`src/rtl/ctrl_pkg.sv`:
```
// Shared definitions for the control FSM: state encoding, instruction bit
// indices of the one-hot decode bus, exception codes and instruction classes.
package ctrl_pkg;

  localparam int NUM_INSTR = 55;

  typedef enum logic [2:0] {
    ST_FETCH  = 3'd0,
    ST_DECODE = 3'd1,
    ST_EXEC   = 3'd2,
    ST_MEM    = 3'd3,
    ST_WB     = 3'd4,
    ST_MDWAIT = 3'd5,
    ST_EXC    = 3'd6
  } state_e;

  localparam logic [2:0] EXC_SYSCALL = 3'd0;
  localparam logic [2:0] EXC_BREAK   = 3'd1;
  localparam logic [2:0] EXC_TRAP    = 3'd2;
  localparam logic [2:0] EXC_ILLEGAL = 3'd3;
  localparam logic [2:0] EXC_TIMEOUT = 3'd4;

  typedef enum logic [3:0] {
    CLS_NONE, CLS_ALU, CLS_BRANCH, CLS_LINK, CLS_LOAD, CLS_STORE,
    CLS_MULDIV, CLS_MOVETO, CLS_SYSCALL, CLS_BREAK, CLS_TRAP
  } cls_e;

  // Bit positions on the one-hot instruction bus
  localparam int I_ADD = 0,  I_ADDU = 1,  I_SUB = 2,   I_SUBU = 3,  I_AND = 4;
  localparam int I_OR = 5,   I_XOR = 6,   I_NOR = 7,   I_SLT = 8,   I_SLTU = 9;
  localparam int I_ADDI = 10, I_ADDIU = 11, I_ANDI = 12, I_ORI = 13, I_XORI = 14;
  localparam int I_LUI = 15, I_SLTI = 16, I_SLTIU = 17, I_SLL = 18, I_SRL = 19;
  localparam int I_SRA = 20, I_SLLV = 21, I_SRLV = 22, I_SRAV = 23;
  localparam int I_SW = 24,  I_SB = 25,   I_SH = 26;
  localparam int I_LW = 27,  I_LB = 28,   I_LBU = 29,  I_LH = 30,   I_LHU = 31;
  localparam int I_BEQ = 32, I_BNE = 33,  I_BGEZ = 34, I_J = 35,    I_JAL = 36;
  localparam int I_JR = 37,  I_JALR = 38;
  localparam int I_MULT = 39, I_MULTU = 40, I_DIV = 41, I_DIVU = 42;
  localparam int I_MFHI = 43, I_MFLO = 44, I_MTHI = 45, I_MTLO = 46;
  localparam int I_MFC0 = 47, I_MTC0 = 48, I_ERET = 49;
  localparam int I_SYSCALL = 50, I_BREAK = 51, I_TEQ = 52, I_CLZ = 53, I_MUL = 54;

  function automatic logic [NUM_INSTR-1:0] bit_of(input int idx);
    bit_of = '0;
    bit_of[idx] = 1'b1;
  endfunction

  // Class masks; anything legal that matches none of them is an ALU-type op
  localparam logic [NUM_INSTR-1:0] M_BRANCH = bit_of(I_J) | bit_of(I_JR) | bit_of(I_BEQ) |
                                              bit_of(I_BNE) | bit_of(I_BGEZ) | bit_of(I_ERET);
  localparam logic [NUM_INSTR-1:0] M_LINK   = bit_of(I_JAL) | bit_of(I_JALR);
  localparam logic [NUM_INSTR-1:0] M_LOAD   = bit_of(I_LW) | bit_of(I_LB) | bit_of(I_LBU) |
                                              bit_of(I_LH) | bit_of(I_LHU);
  localparam logic [NUM_INSTR-1:0] M_STORE  = bit_of(I_SW) | bit_of(I_SB) | bit_of(I_SH);
  localparam logic [NUM_INSTR-1:0] M_MULDIV = bit_of(I_MULT) | bit_of(I_MULTU) |
                                              bit_of(I_DIV) | bit_of(I_DIVU);
  localparam logic [NUM_INSTR-1:0] M_MOVETO = bit_of(I_MTHI) | bit_of(I_MTLO) | bit_of(I_MTC0);

endpackage

```
`src/rtl/ctrl_instr_class.sv`:
```
// Combinational instruction classifier: maps the one-hot decode bus to an
// instruction class and flags buses that are not exactly one-hot.
module ctrl_instr_class
  import ctrl_pkg::*;
(
  input  logic [NUM_INSTR-1:0] instr_i,
  output cls_e                 cls_o,
  output logic                 illegal_o
);

  logic legal;

  // Exactly one bit set is legal; an X/Z bus makes 'legal' unknown, which
  // the FSM treats as illegal because it only advances on a known-good flag.
  always_comb begin
    cls_o = CLS_NONE;
    legal = (instr_i != '0) && ((instr_i & (instr_i - 55'd1)) == '0);
    if (legal) begin
      if      (|(instr_i & M_BRANCH))       cls_o = CLS_BRANCH;
      else if (|(instr_i & M_LINK))         cls_o = CLS_LINK;
      else if (|(instr_i & M_LOAD))         cls_o = CLS_LOAD;
      else if (|(instr_i & M_STORE))        cls_o = CLS_STORE;
      else if (|(instr_i & M_MULDIV))       cls_o = CLS_MULDIV;
      else if (|(instr_i & M_MOVETO))       cls_o = CLS_MOVETO;
      else if (instr_i[I_SYSCALL])          cls_o = CLS_SYSCALL;
      else if (instr_i[I_BREAK])            cls_o = CLS_BREAK;
      else if (instr_i[I_TEQ])              cls_o = CLS_TRAP;
      else                                  cls_o = CLS_ALU;
    end
    illegal_o = !legal;
  end

endmodule

```
`src/rtl/ctrl_fsm.sv`:
```
// Multicycle CPU control FSM. Define CTRL_MEM_TIMEOUT_EN to add a bounded
// wait on mem_ready in FETCH/MEM that raises a timeout exception (code 4).
module ctrl_fsm
  import ctrl_pkg::*;
#(
  parameter int MEM_TIMEOUT = 15
) (
  input  logic                 clk,
  input  logic                 rst_n,
  input  logic [NUM_INSTR-1:0] instr_onehot,
  input  logic                 mem_ready,
  input  logic                 md_done,
  input  logic                 cmp_eq,
  output logic                 ir_we,
  output logic                 pc_we,
  output logic                 rf_we,
  output logic                 mem_req,
  output logic                 mem_we,
  output logic                 md_start,
  output logic                 exc_req,
  output logic [2:0]           exc_code,
  output logic [2:0]           state
);

  state_e     state_q, state_d;
  cls_e       cls_q, cls_d;
  logic [2:0] exc_code_q, exc_code_d;
  cls_e       cls_w;
  logic       illegal_w;

  ctrl_instr_class u_class (
    .instr_i   (instr_onehot),
    .cls_o     (cls_w),
    .illegal_o (illegal_w)
  );

`ifdef CTRL_MEM_TIMEOUT_EN
  localparam logic [7:0] WAIT_LAST = 8'(MEM_TIMEOUT - 1);
  logic [7:0] wait_q, wait_d;
  logic       timeout_hit;

  // Timeout fires on the cycle whose idle wait would make the count reach
  // MEM_TIMEOUT; a mem_ready on that same cycle wins.
  assign timeout_hit = !mem_ready && (wait_q == WAIT_LAST);

  // Wait counter: cleared on any state change, counts idle memory cycles, saturates
  always_comb begin
    wait_d = wait_q;
    if (state_d != state_q) begin
      wait_d = '0;
    end else if ((state_q == ST_FETCH || state_q == ST_MEM) && !mem_ready && wait_q != 8'hFF) begin
      wait_d = wait_q + 8'd1;
    end
  end

  // Wait counter register
  always_ff @(posedge clk or negedge rst_n) begin
    if (!rst_n) wait_q <= '0;
    else        wait_q <= wait_d;
  end
`endif

  // Next state, latched class/exception code, and datapath strobes
  always_comb begin
    state_d    = state_q;
    cls_d      = cls_q;
    exc_code_d = exc_code_q;
    ir_we      = 1'b0;
    pc_we      = 1'b0;
    rf_we      = 1'b0;
    mem_req    = 1'b0;
    mem_we     = 1'b0;
    md_start   = 1'b0;
    exc_req    = 1'b0;
    case (state_q)
      ST_FETCH: begin
        mem_req = 1'b1;
        if (mem_ready) begin
          ir_we   = 1'b1;
          pc_we   = 1'b1;
          state_d = ST_DECODE;
        end
`ifdef CTRL_MEM_TIMEOUT_EN
        else if (timeout_hit) begin
          state_d    = ST_EXC;
          exc_code_d = EXC_TIMEOUT;
        end
`endif
      end
      ST_DECODE: begin
        cls_d = cls_w;
        if (!illegal_w) begin
          state_d = ST_EXEC;
        end else begin
          state_d    = ST_EXC;
          exc_code_d = EXC_ILLEGAL;
        end
      end
      ST_EXEC: begin
        case (cls_q)
          CLS_BRANCH: begin pc_we = 1'b1; state_d = ST_FETCH; end
          CLS_LINK:   begin pc_we = 1'b1; state_d = ST_WB; end
          CLS_LOAD, CLS_STORE: state_d = ST_MEM;
          CLS_MULDIV: begin md_start = 1'b1; state_d = ST_MDWAIT; end
          CLS_MOVETO: state_d = ST_FETCH;
          CLS_SYSCALL: begin state_d = ST_EXC; exc_code_d = EXC_SYSCALL; end
          CLS_BREAK:   begin state_d = ST_EXC; exc_code_d = EXC_BREAK; end
          CLS_TRAP: begin
            if (cmp_eq) begin
              state_d    = ST_EXC;
              exc_code_d = EXC_TRAP;
            end else begin
              state_d = ST_FETCH;
            end
          end
          default: state_d = ST_WB;
        endcase
      end
      ST_MEM: begin
        mem_req = 1'b1;
        mem_we  = (cls_q == CLS_STORE);
        if (mem_ready) begin
          state_d = (cls_q == CLS_STORE) ? ST_FETCH : ST_WB;
        end
`ifdef CTRL_MEM_TIMEOUT_EN
        else if (timeout_hit) begin
          state_d    = ST_EXC;
          exc_code_d = EXC_TIMEOUT;
        end
`endif
      end
      ST_WB: begin
        rf_we   = 1'b1;
        state_d = ST_FETCH;
      end
      ST_MDWAIT: begin
        if (md_done) state_d = ST_FETCH;
      end
      ST_EXC: begin
        exc_req = 1'b1;
        pc_we   = 1'b1;
        state_d = ST_FETCH;
      end
      default: state_d = ST_FETCH;
    endcase
    // Reset is asynchronous, so strobes must drop the moment rst_n falls
    if (!rst_n) begin
      ir_we    = 1'b0;
      pc_we    = 1'b0;
      rf_we    = 1'b0;
      mem_req  = 1'b0;
      mem_we   = 1'b0;
      md_start = 1'b0;
      exc_req  = 1'b0;
    end
  end

  // State, latched class and exception code registers
  always_ff @(posedge clk or negedge rst_n) begin
    if (!rst_n) begin
      state_q    <= ST_FETCH;
      cls_q      <= CLS_NONE;
      exc_code_q <= EXC_SYSCALL;
    end else begin
      state_q    <= state_d;
      cls_q      <= cls_d;
      exc_code_q <= exc_code_d;
    end
  end

  assign state    = state_q;
  assign exc_code = exc_code_q;

endmodule
```
`config.mk`:
```
export PLATFORM = asap7
export DESIGN_NAME = ctrl_fsm
export DESIGN_NICKNAME = d
export VERILOG_FILES = /design/src/rtl/ctrl_pkg.sv /design/src/rtl/ctrl_instr_class.sv /design/src/rtl/ctrl_fsm.sv
export SDC_FILE = /design/constraint.sdc
export NUM_CORES = 1
export LEC_CHECK = 0
export ABC_AREA = 0
export BUFFER_PORTS_ARGS = -buffer_cell BUFx4_ASAP7_75t_R
export CAP_MARGIN = 25
export CORE_MARGIN = 1
export CORE_UTILIZATION = 56
export CORNER = WC
export CTS_CLUSTER_DIAMETER = 20
export CTS_CLUSTER_SIZE = 10
export DETAILED_ROUTE_END_ITERATION = 12
export PLACE_DENSITY = 0.94
export SETUP_SLACK_MARGIN = 20.0
export SLEW_MARGIN = 20
export SYNTH_ARGS = -nofsm -noshare
export SYNTH_HDL_FRONTEND = slang
export SYNTH_SLANG_ARGS = --single-unit
```
`constraint.sdc`:
```
# times in ps, capacitances in fF
create_clock -name clk -period 1688 [get_ports clk]
set_clock_uncertainty 15 [all_clocks]
set_input_delay 168.8 -clock clk [delete_from_list [all_inputs] [get_ports clk]]
set_output_delay 168.8 -clock clk [all_outputs]
set_load 5 [all_outputs]
```
==> flow_metrics.tcl, run 1 <==
set metrics [dict create \
    grt_pass1_wl_um 1130 \
    clock.fmax_ghz 1.34 \
    drtIter0Drc 49 \
    placementRows 24 \
    final_hold_viol_count 0 \
    cts_hold_buf 0 \
    critPathLaunchType "input port" \
    setup_viol 0 \
    detailed_place_hpwl_um 589 \
    start_util_pct 59.2 \
    fillCellCount 252 \
    synthMostInstantiatedCell "OR4x1" \
    relSlewSlack_pct 56.1 \
    synth_top_area_share_pct 15.4 \
    rsz0062_at_grt "no" \
    synth_common_cells "39 x OR4x1, 29 x OR3x1, 23 x OA21x2" \
    powerDensity_nw_per_um2 969 \
    r2r-end "cls_q[0]" \
    via_per_inst 7.85 \
    setup_tns_ps 0 \
    fin_crit_sh_pct 44.3 \
    grt_max_degree 17 \
    critPathRequiredTime_ps 1698 \
    ys_async_sr_fraction_pct 100 \
    die_w_um 8.80 \
    grt_usage_pct 10.9 \
    endpoint "cls_q[0]" \
    dieArea_um2 77.5 \
    vias 2795 \
    final_layout_size_suffix_gt1_share_pct 44.5 \
    worst_pin_slew_ps 140 \
    io_buffers 71 \
    wl_per_cell_um 1.93 \
    cp-end-kind "flop" \
    syn-instance-count 231 \
    clk_transition_reported_paths_ps 34 \
    cts_buffers 3 \
    clockBufferDepth 2 \
    synthFlopType "DFFASRHQNx1" \
    place_congestion 0.546 \
    cts_setup_buffers 0 \
    antenna_left 0 \
    synth-seq-cells 9 \
    drv_cap 0 \
    finish.utilization_pct 79.7 \
    p_leak_nw 387 \
    coreArea_um2 43.7 \
    cp_max_fo 11 \
    outcome "completed" \
    synth_area_um2 25.9 \
    r2r-start "state[0]" \
    synth.yosys.warnings 1 \
    drv_slew 0 \
    ctsResizeCount 0 \
    insertion_delay_ps 59 \
    drc_errors 0 \
    grt_pass1_vias 2612 \
    die_height_um 8.80 \
    ys_top_cells_by_area "OR4x1 15%, DFFASRHQNx1 13%, OR3x1 9.8%" \
    reg2reg_slack_ps 1227 \
    critPathArrivalTime_ps 757 \
    fin_nets 369 \
    syn_area_per_cell_um2 0.112 \
    clkSinkCount 9 \
    layout_min_cycle_time_ps 748 \
    antenna_cells 0 \
    htree_levels 1 \
    yosysTopAreaCell "OR4x1" \
    overflow 0 \
    syn_to_final_growth_pct 34.6 \
    yosysSeqAreaShare_pct 13.2 \
    cts_tree "done" \
    ir_drop_mv 0.346 \
    hold_start "cls_q[0]" \
    cts_root_buf "BUFx2" \
    synth_cell_types 31 \
    startpoint "instr_onehot[5]" \
    critical_path_class "input port to flop" \
    worst-r2r-cell-count 5 \
    drt_first_pass_iters 4 \
    hp-class "flop to flop" \
    wl_um 688 \
    io-pin-count 73 \
]
-- critical path, cell delays in order --
cell and delay [ps]:
BUFx4 36, OR4x1 87, OR4x1 89, OR3x1 92
AND2x2 51, OR4x1 57, OR4x1 73, OR4x1 74
OAI22x1 28
-- worst min path at each step --
stage,cells past startpoint,endpoint,slack [ps]
2_1_floorplan,1,cls_q[0],84
3_3_place_gp,1,cls_q[0],92
3_5_place_dp,1,cls_q[0],93
4_1_cts,1,cls_q[0],92
5_1_grt,1,cls_q[2],93
6_report,1,cls_q[0],94
-- power by group --
| group | internal [mW] | switching (mW) |
|---|---|---|
| logic | 0.0108 | 0.0112 |
| registers | 0.00491 | 0.00131 |
| clock network | 0.00335 | 0.00191 |
-- metal layers --
metal  vias up  share of wire (%)  wire length, um  GRT usage, %
M1        1078                  -                -             -
M4          40                 13               87          4.08
M5           0                4.5               31          3.20
M2        1444                 32              217          22.4
M6           0                  0                0             0
M3         233                 51              351          23.1
M7           -                  0                0             0
-- kinds of logic (layout without fill, tap and decap cells) --
| family | Yosys count | in the layout | share of synthesized area, % |
|---|---|---|---|
| buf+inv | 21 | 90 | 4.28 |
| compound gates | 69 | 69 | 33.4 |
| fa+ha+maj | 1 | 1 | 0.506 |
| flops | 9 | 9 | 13.2 |
| simple gates | 129 | 129 | 48.3 |
| other cells | 2 | 10 | 0.338 |
-- layout by cell type (no fill, tap or decap) --
| cell type | count |
|---|---|
| OR2x2 | 13 |
| OR4x1 | 39 |
| OR5x1 | 10 |
| NAND2x1 | 2 |
| AO221x1 | 2 |
| AO211x2 | 1 |
| MAJx2 | 1 |
| OA31x2 | 9 |
| BUFx10 | 1 |
| TIELOx1 | 1 |
| AO22x1 | 4 |
| OAI22x1 | 2 |
| AO222x2 | 1 |
| OAI21x1 | 2 |
| OA21x2 | 23 |
| BUFx2 | 3 |
| AND2x2 | 9 |
| INVx1 | 15 |
| NOR2x1 | 9 |
| NOR3x1 | 3 |
| DFFASRHQNx1 | 9 |
| OR3x1 | 29 |
| AO32x1 | 1 |
| AND3x1 | 9 |
| OA211x2 | 3 |
| TIEHIx1 | 9 |
| AND5x1 | 4 |
| AO21x1 | 13 |
| OA22x2 | 2 |
| BUFx4 | 71 |
| AND4x1 | 2 |
| AOI21x1 | 6 |
-- final cells by class --
class                   count  area, um2  area share (%)
multi-input cells         199       21.3            61.1
repair buffers             71       7.25            20.8
flip-flops and latches      9       3.41            9.78
well taps                  48       1.40            4.01
inverters                  15      0.656            1.88
tie cells                  10      0.437            1.25
clock buffers               4      0.423            1.21
-- state kept, by name, indices dropped and copies added, names as in the netlist --
signal and cells:
cls_q 4, exc_code 2, state 3
-- per-stage QoR --
stage | power (mW) | worst slack (ps) | cell area [um2] | hold slack (ps) | instances
after global routing | 0.0349 | 927 | 34.9 | 93.1 | 356
after CTS | 0.0338 | 943 | 34.9 | 92.0 | 356
after floorplan | 0.0207 | 948 | 26.3 | 83.8 | 239
final | 0.0338 | 940 | 34.9 | 94.1 | 356
after global placement | 0.0283 | 884 | 34.5 | 91.7 | 352
after detailed placement | 0.0286 | 876 | 34.5 | 92.7 | 352
(Power assumes the default switching activity.)
==> inputs of run 2 (changes only) <==
CORE_UTILIZATION = 52   (was 56)
PLACE_DENSITY = 0.89   (was 0.94)
clock period = 740 ps   (was 1688 ps; I/O delays follow)
==> flow_metrics.tcl, run 2 (synthesis results as in run 1) <==
set metrics [dict create \
    multi_input_area_um2 21.3 \
    clock.fmax_ghz 1.54 \
    syn_to_final_growth_pct 34.6 \
    place_congestion 0.556 \
    htree_levels 1 \
    cts_hold_buf 0 \
    start_util_pct 54.7 \
    clockBufferDepth 2 \
    die_height_um 9.06 \
    reg2reg_slack_ps 280 \
    switching_share_pct 44.4 \
    critPathArrivalTime_ps 657 \
    pwr-share-clk_pct 11.3 \
    ir_drop_mv 0.645 \
    seqPwrFrac_pct 19.7 \
    fillCellCount 265 \
    outcome "completed" \
    final_common_cell "BUFx4" \
    drv_slew 0 \
    relSlewSlack_pct 57.1 \
    insertion_delay_ps 57 \
    drc_errors 0 \
    worst_pin_slew_ps 137 \
    grt_usage_pct 10.3 \
    ctsResizeCount 0 \
    coreArea_um2 47.4 \
    r2r-start "state[0]" \
    switching_power_mw 0.0323 \
    grt_pass1_wl_um 1100 \
    clkSinkCount 9 \
    fin_crit_sh_pct 87.9 \
    largest_reg_flops 4 \
    setup_viol 0 \
    cp-end-kind "flop" \
    wl_per_cell_um 1.87 \
    overflow 0 \
    placementRows 25 \
    antenna_left 0 \
    powerDensity_nw_per_um2 2080 \
    critical_path_class "input port to flop" \
    io_buffers 71 \
    cts_setup_buffers 0 \
    final_hold_viol_count 0 \
    cts_root_buf "BUFx2" \
    wl_um 671 \
    via_per_inst 7.61 \
    grt_pass1_vias 2577 \
    detailed_place_hpwl_um 587 \
    rsz0062_at_grt "no" \
    drtIter0Drc 30 \
    holdWs_ps 4.17 \
    combPwrFrac_pct 69.0 \
    drv_cap 0 \
    dieArea_um2 82.0 \
    io-pin-count 73 \
    critPathLaunchType "input port" \
    final_layout_size_suffix_gt1_share_pct 44.7 \
    seq_area_um2 3.41 \
    antenna_cells 0 \
    vias 2732 \
    fin_nets 370 \
    r2r-end "cls_q[0]" \
    worst-r2r-cell-count 5 \
    power.internal_mw 0.0400 \
    clk_transition_reported_paths_ps 28 \
    cts_tree "done" \
    cp_max_fo 11 \
    largest_register "cls_q" \
    cts_buffers 3 \
    die_w_um 9.06 \
    hp-class "input port to async pin" \
    setup_tns_ps 0 \
    p_leak_nw 385 \
    layout_min_cycle_time_ps 650 \
    drt_first_pass_iters 4 \
    final_cell_mix "71 x BUFx4, 39 x OR4x1, 29 x OR3x1" \
    grt_max_degree 17 \
    critPathRequiredTime_ps 747 \
]
## run 2: cell types whose count changed in the layout (fill, tap and decap cells not counted), sizes merged
| cell | delta |
|---|---|
| BUF | +1 |
## run 2: layout make-up
type / instances / area share (%)
Timing Repair Buffer: 72 / 21.0
Multi-Input combinational cell: 199 / 61.1
Tie cell: 10 / 1.25
Clock buffer: 4 / 0.836
Sequential cell: 9 / 9.78
Inverter: 15 / 1.88
Tap cell: 50 / 4.18
## run 2: worst max path at each step
stage	start	end	slack, ps
after floorplan	instr_onehot[5]	cls_q[0]	95
after global placement	instr_onehot[17]	cls_q[0]	34
after detailed placement	instr_onehot[17]	cls_q[0]	31
after CTS	instr_onehot[17]	cls_q[0]	94
after global routing	instr_onehot[17]	cls_q[0]	81
final	instr_onehot[17]	cls_q[0]	90
## run 2: critical path: stages
cell     delay, ps
BUFx4           37
OR4x1           87
OR4x1           83
OR3x1           92
AND2x2          52
OR4x1           57
OR4x1           73
OR4x1           73
OAI22x1         26
## run 2: metal layers
layer	track usage [%]	wire length [um]
M7	0	0
M6	0	0
M5	3.14	31
M4	4.14	100
M3	21.0	324
M2	21.6	215
## run 2: stage by stage
step / worst slack [ps] / power, mW / utilization (%) / cells / cell area (um2)
2_1_floorplan: 94.5 / 0.0468 / - / 239 / 26.3
3_3_place_gp: 33.9 / 0.0643 / 73.0 / 355 / 34.6
3_5_place_dp: 31.3 / 0.0647 / 73.0 / 355 / 34.6
4_1_cts: 94.0 / 0.0728 / 73.6 / 359 / 34.9
5_1_grt: 80.5 / 0.0754 / 73.6 / 359 / 34.9
6_report: 89.6 / 0.0727 / 73.6 / 359 / 34.9
## run 2: power by group through the flow
| stage | clock [mW] | combinational (mW) | sequential (mW) |
|---|---|---|---|
| finish | 0.00822 | 0.0502 | 0.0143 |
| global route | 0.00882 | 0.0521 | 0.0145 |
| CTS | 0.00832 | 0.0503 | 0.0143 |
| detailed placement | 0 | 0.0502 | 0.0145 |
| global placement | 0 | 0.0499 | 0.0144 |
| floorplan | 0 | 0.0328 | 0.0140 |
